$ cat src/rtl/sar_logic.sv
// Successive-approximation register controller: sample phase, MSB-first binary
// search on the comparator decision, then a one-cycle done with the held result.
module sar_logic #(
    parameter int unsigned Ndac  = 16,
    parameter int unsigned Nsamp = 4
) (
    input  logic            clk,
    input  logic            rst,
    input  logic            start,
    input  logic            invert_cfg,
    input  logic            comp_out,
    output logic            samp,
    output logic            comp_strobe,
    output logic [Ndac-1:0] dac_state,
    output logic            dac_drive_invert,
    output logic            busy,
    output logic            done,
    output logic [Ndac-1:0] result
);

    localparam int unsigned IW = (Ndac > 1) ? $clog2(Ndac) : 1;
    localparam int unsigned CW = (Nsamp > 1) ? $clog2(Nsamp) : 1;

    localparam logic [2:0] S_IDLE   = 3'd0;
    localparam logic [2:0] S_SAMPLE = 3'd1;
    localparam logic [2:0] S_STROBE = 3'd2;
    localparam logic [2:0] S_DECIDE = 3'd3;
    localparam logic [2:0] S_DONE   = 3'd4;

    logic [2:0]      state_q, state_d;
    logic [CW-1:0]   cnt_q, cnt_d;
    logic [IW-1:0]   idx_q, idx_d;
    logic [Ndac-1:0] dac_q, dac_d;
    logic [Ndac-1:0] result_q, result_d;
    logic            inv_q, inv_d;
    logic            samp_q, samp_d;
    logic            strobe_q, strobe_d;
    logic            busy_q, busy_d;
    logic            done_q, done_d;

    // Next-state and registered-output logic
    always_comb begin
        state_d  = state_q;
        cnt_d    = cnt_q;
        idx_d    = idx_q;
        dac_d    = dac_q;
        result_d = result_q;
        inv_d    = inv_q;
        samp_d   = samp_q;
        busy_d   = busy_q;
        strobe_d = 1'b0;
        done_d   = 1'b0;
        case (state_q)
            S_IDLE: begin
                if (start) begin
                    state_d = S_SAMPLE;
                    dac_d   = {1'b1, {(Ndac-1){1'b0}}};
                    inv_d   = invert_cfg;
                    busy_d  = 1'b1;
                    samp_d  = 1'b1;
                    cnt_d   = '0;
                    idx_d   = IW'(Ndac - 1);
                end
            end
            S_SAMPLE: begin
                if (cnt_q == CW'(Nsamp - 1)) begin
                    state_d  = S_STROBE;
                    samp_d   = 1'b0;
                    strobe_d = 1'b1;
                end else begin
                    cnt_d = cnt_q + CW'(1);
                end
            end
            S_STROBE: begin
                state_d = S_DECIDE;
            end
            S_DECIDE: begin
                // comp_out answers the trial that was strobed one cycle earlier
                dac_d[idx_q] = comp_out;
                if (idx_q != '0) begin
                    dac_d[idx_q - IW'(1)] = 1'b1;
                    idx_d    = idx_q - IW'(1);
                    state_d  = S_STROBE;
                    strobe_d = 1'b1;
                end else begin
                    result_d = dac_d;
                    state_d  = S_DONE;
                    done_d   = 1'b1;
                end
            end
            S_DONE: begin
                state_d = S_IDLE;
                busy_d  = 1'b0;
            end
            default: begin
                state_d = S_IDLE;
            end
        endcase
    end

    always_ff @(posedge clk or posedge rst) begin
        if (rst) begin
            state_q  <= S_IDLE;
            cnt_q    <= '0;
            idx_q    <= IW'(Ndac - 1);
            dac_q    <= '0;
            result_q <= '0;
            inv_q    <= 1'b0;
            samp_q   <= 1'b0;
            strobe_q <= 1'b0;
            busy_q   <= 1'b0;
            done_q   <= 1'b0;
        end else begin
            state_q  <= state_d;
            cnt_q    <= cnt_d;
            idx_q    <= idx_d;
            dac_q    <= dac_d;
            result_q <= result_d;
            inv_q    <= inv_d;
            samp_q   <= samp_d;
            strobe_q <= strobe_d;
            busy_q   <= busy_d;
            done_q   <= done_d;
        end
    end

    assign samp             = samp_q;
    assign comp_strobe      = strobe_q;
    assign dac_state        = dac_q;
    assign dac_drive_invert = inv_q;
    assign busy             = busy_q;
    assign done             = done_q;
    assign result           = result_q;

endmodule

$ cat config.mk
export PLATFORM = ihp-sg13g2
export DESIGN_NAME = sar_logic
export DESIGN_NICKNAME = d
export VERILOG_FILES = /design/src/rtl/sar_logic.sv
export SDC_FILE = /design/constraint.sdc
export NUM_CORES = 1
export LEC_CHECK = 0
export BUFFER_PORTS_ARGS = -buffer_cell sg13g2_buf_2
export CAP_MARGIN = 20
export CORE_MARGIN = 24
export CORE_UTILIZATION = 45
export CTS_CLUSTER_DIAMETER = 150
export DETAILED_ROUTE_END_ITERATION = 10
export GPL_TIMING_DRIVEN = 0
export PLACE_DENSITY_LB_ADDON = 0.08
export REMOVE_ABC_BUFFERS = 1
export SETUP_SLACK_MARGIN = 0.05
export SLEW_MARGIN = 20
export SYNTH_ARGS = -nofsm -noshare
export SYNTH_HDL_FRONTEND = slang
export SYNTH_SLANG_ARGS = --single-unit
$ cat constraint.sdc
create_clock -name clk -period 1.5 [get_ports clk]
set_input_delay 0.15 -clock clk [delete_from_list [all_inputs] [get_ports clk]]
set_output_delay 0.15 -clock clk [all_outputs]
set_load 0.005 [all_outputs]
==> flow_summary_export.csv <==
group,metric,value,unit
cells_and_area,final.fill_count,498,
detailed_routing,drc,0,
timing,drv_fanout,0,
timing,finalSetupViolations,0,
cells_and_area,finish.utilization,53.9,%
logic_synthesis,syn_area,4020,µm²
logic_synthesis,synth_top_area_share,56.1,%
power_and_ir_drop,p_leak,265,nW
timing,fin_setup_tns,0,ps
critical_path,endpoint_kind,"register",
logic_synthesis,syn_inst,220,
detailed_routing,drtAntennaViolNets,0,
job,max-cap-violations,0,
logic_synthesis,ys_seq_area_share,56.1,%
timing,worst_slack,171,ps
placement,place_area,4430,µm²
cells_and_area,nNetsFinal,292,
power_and_ir_drop,finalPower,3.91,mW
placement,port_buffers,41,
critical_path,cp.required,1620,ps
cts,clock_sinks,46,
die,dieArea,20300,µm²
cts,clk_pin_slew_worst_paths,40,ps
critical_path,cp-start-kind,"register",
global_route,grtUsagemetal2,13.1,%
hold_path,holdPathStages,2,
detailed_routing,drt_first_pass_iters,4,
status,outcome,"finished, final reports clean",
cells_and_area,diodes,0,
cts,hold_buffers,0,
die,coreArea,8530,µm²
die,tap_cells,0,
critical_path,path_class,"register to register",
critical_path,critPathMaxFanout,8,
cells_and_area,multi_input_area,1560,µm²
detailed_routing,dr_wl_metal3,3670,µm
cts,cts_buffers,9,
placement,gp_congestion,0.487,
logic_synthesis,ys_types,25,
critical_path,r2r-start,"state_q[2]",
logic_synthesis,syn_avg_cell_area,18.3,µm²
global_route,grt_pass1_wl,11900,µm
die,ios,42,
die,rows,24,
hold_path,min-delay-start,"invert_cfg",
detailed_routing,routedWlPerCell,26.7,µm
logic_synthesis,synth_flop_cell,"dfrbpq_1",
logic_synthesis,yosys.area.top_type,"dfrbpq_1",
cts,cts_tree,"built",
timing,max_freq,0.752,GHz
logic_synthesis,synth_seq_cells,46,
cells_and_area,final_layout_size_suffix_gt1_share,19.5,%
global_route,grtUsageTotal,5.41,%
cts,root_buffer,"buf_4",
logic_synthesis,yosys_warnings,1,
timing,rsz0062_at_grt,"false",
detailed_routing,finalWirelength,7660,µm
timing,final_hold_viol_count,0,
critical_path,rr_worst_depth,6,
timing,max_slew.worst_pin.slew,296,ps
power_and_ir_drop,p_per_area,849,nW/µm²
critical_path,crit_start,"state_q[2]",
global_route,antenna_found_initial,0,
detailed_routing,wl_metal4,132,µm
detailed_routing,drt_iter0_drc,67,
cts,cts_buffer_depth,2,
timing,fin_crit,1330,ps
timing,maxSlewViolCount,0,
global_route,grt_pass1_vias,1882,
cts,clk_latency,230,ps
global_route,busiest_layer,"Metal2",
critical_path,crit_arrival,1450,ps
die,chipWidth,143,µm
global_route,grt_use_metal4,0.0924,%
timing,period_share,88.6,%
detailed_routing,num_vias,1783,
placement,dp_slack,-161,ps
power_and_ir_drop,peakVddDrop,0.00564,V
cts,h-tree-depth,3,
logic_synthesis,synth.area.top_cells,"dfrbpq_1 (56%), mux2_1 (8.6%), o21ai_1 (7.2%), a21oi_1 (5.0%), nand2_1 (2.7%)",
global_route,grt_start_max_net_pins,9,
cells_and_area,area_delta_synth_final,14.5,%
cells_and_area,fin_area,4600,µm²
die,dieHeight,143,µm
hold_path,min_path_type,"input pin to register",
global_route,gr-usage-metal3,8.98,%
detailed_routing,drt-metal2-wl,3860,µm
timing,skew,4.08,ps
global_route,overflow,0,
cells_and_area,seqCellArea,2250,µm²
timing,max_slew_margin,88.2,%
detailed_routing,vias_per_cell,6.21,
placement,dp_hpwl,5780,µm
die,initial_utilization,47.1,%
[worst max-delay path, cell delays in order, from the launching register on]
cell and delay, ps:
dfrbpq_1 250, nand3b_1 150, buf_2 150, buf_1 160, nor3_2 150, buf_4 180
mux2_1 170
[power by group]
part | total (mW) | switching [mW] | internal [mW]
Sequential | 2.21 | 0.133 | 2.07
Combinational | 1.22 | 0.706 | 0.514
Clock | 0.481 | 0.257 | 0.224
[Yosys cell counts, types with 2 or more instances]
| library cell | n |
|---|---|
| nor2_1 | 10 |
| buf_1 | 3 |
| buf_4 | 2 |
| nand2b_2 | 2 |
| buf_8 | 2 |
| or2_1 | 3 |
| nand2_1 | 15 |
| a21o_1 | 4 |
| a21oi_1 | 22 |
| nor2b_1 | 10 |
| o21ai_1 | 32 |
| nand2b_1 | 8 |
| a22oi_1 | 10 |
| nand3_1 | 2 |
| mux2_1 | 19 |
| buf_2 | 5 |
| inv_1 | 12 |
| nand3b_1 | 3 |
| and2_1 | 4 |
| nor3_1 | 2 |
| dfrbpq_1 | 46 |
[logic make-up after synthesis]
logic type	share of synthesized area [%]
AOI/OAI and AO/OA	16.5
DFF	56.1
muxes	8.57
buffers and inverters	5.19
and+or+nand+nor	13.7
[sequential cells by signal, indices dropped and copies added, names as in the netlist]
register          count
done                  1
busy                  1
dac_state            16
idx_q                 4
comp_strobe           1
dac_drive_invert      1
state_q               3
result               16
cnt_q                 2
samp                  1
[area by class of cell]
type | count | area share (%)
Sequential cell | 46 | 49.0
Clock buffer | 9 | 2.84
Clock inverter | 2 | 0.236
Multi-Input combinational cell | 150 | 33.9
Inverter | 12 | 1.42
Timing Repair Buffer | 68 | 12.7
[path summary, 6_finish.rpt]
| path | to | slack (ps) |
|---|---|---|
| hold / removal | dac_drive_invert | 110 |
| setup / recovery | result[7] | 170 |
| min in group asynchronous | result[1] | 410 |
| hold reg to reg | busy | 290 |
| setup reg to reg | result[7] | 170 |
| max in group asynchronous | cnt_q[1] | 720 |
[cell usage in the layout (no fill, tap or decap), types with 2 or more instances in the layout]
master    count
buf_1        24
buf_4        11
mux2_1       19
inv_1        14
nand2b_1      8
nor2b_1      10
nand2_1      15
dfrbpq_1     46
a21o_1        4
buf_2        42
and2_1        4
a22oi_1      10
nand3_1       2
or2_1         3
nand2b_2      2
nor2_1       10
o21ai_1      32
nand3b_1      3
nor3_1        2
a21oi_1      22
[timing repair]
action | in CTS | in global routing
resized for setup | 3 | 2
pin swaps | 1 | 0
setup buffers | 1 | 1
endpoints found under the setup margin | 15 | 17
[through the flow]
| step | hold slack [ps] | std cells |
|---|---|---|
| after detailed placement | 274 | 274 |
| after global placement | 270 | 249 |
| after CTS | 96.6 | 286 |
| final | 110 | 287 |
| after floorplan | 267 | 208 |
| after global routing | 78.0 | 287 |
[metal layers]
| layer | up-vias | part of all wire (%) |
|---|---|---|
| Metal1 | 936 | - |
| Metal3 | 22 | 48 |
| Metal5 | - | 0 |
| Metal2 | 825 | 50 |
| Metal4 | 0 | 1.7 |
No activity file was read; power rests on OpenSTA's default activity.
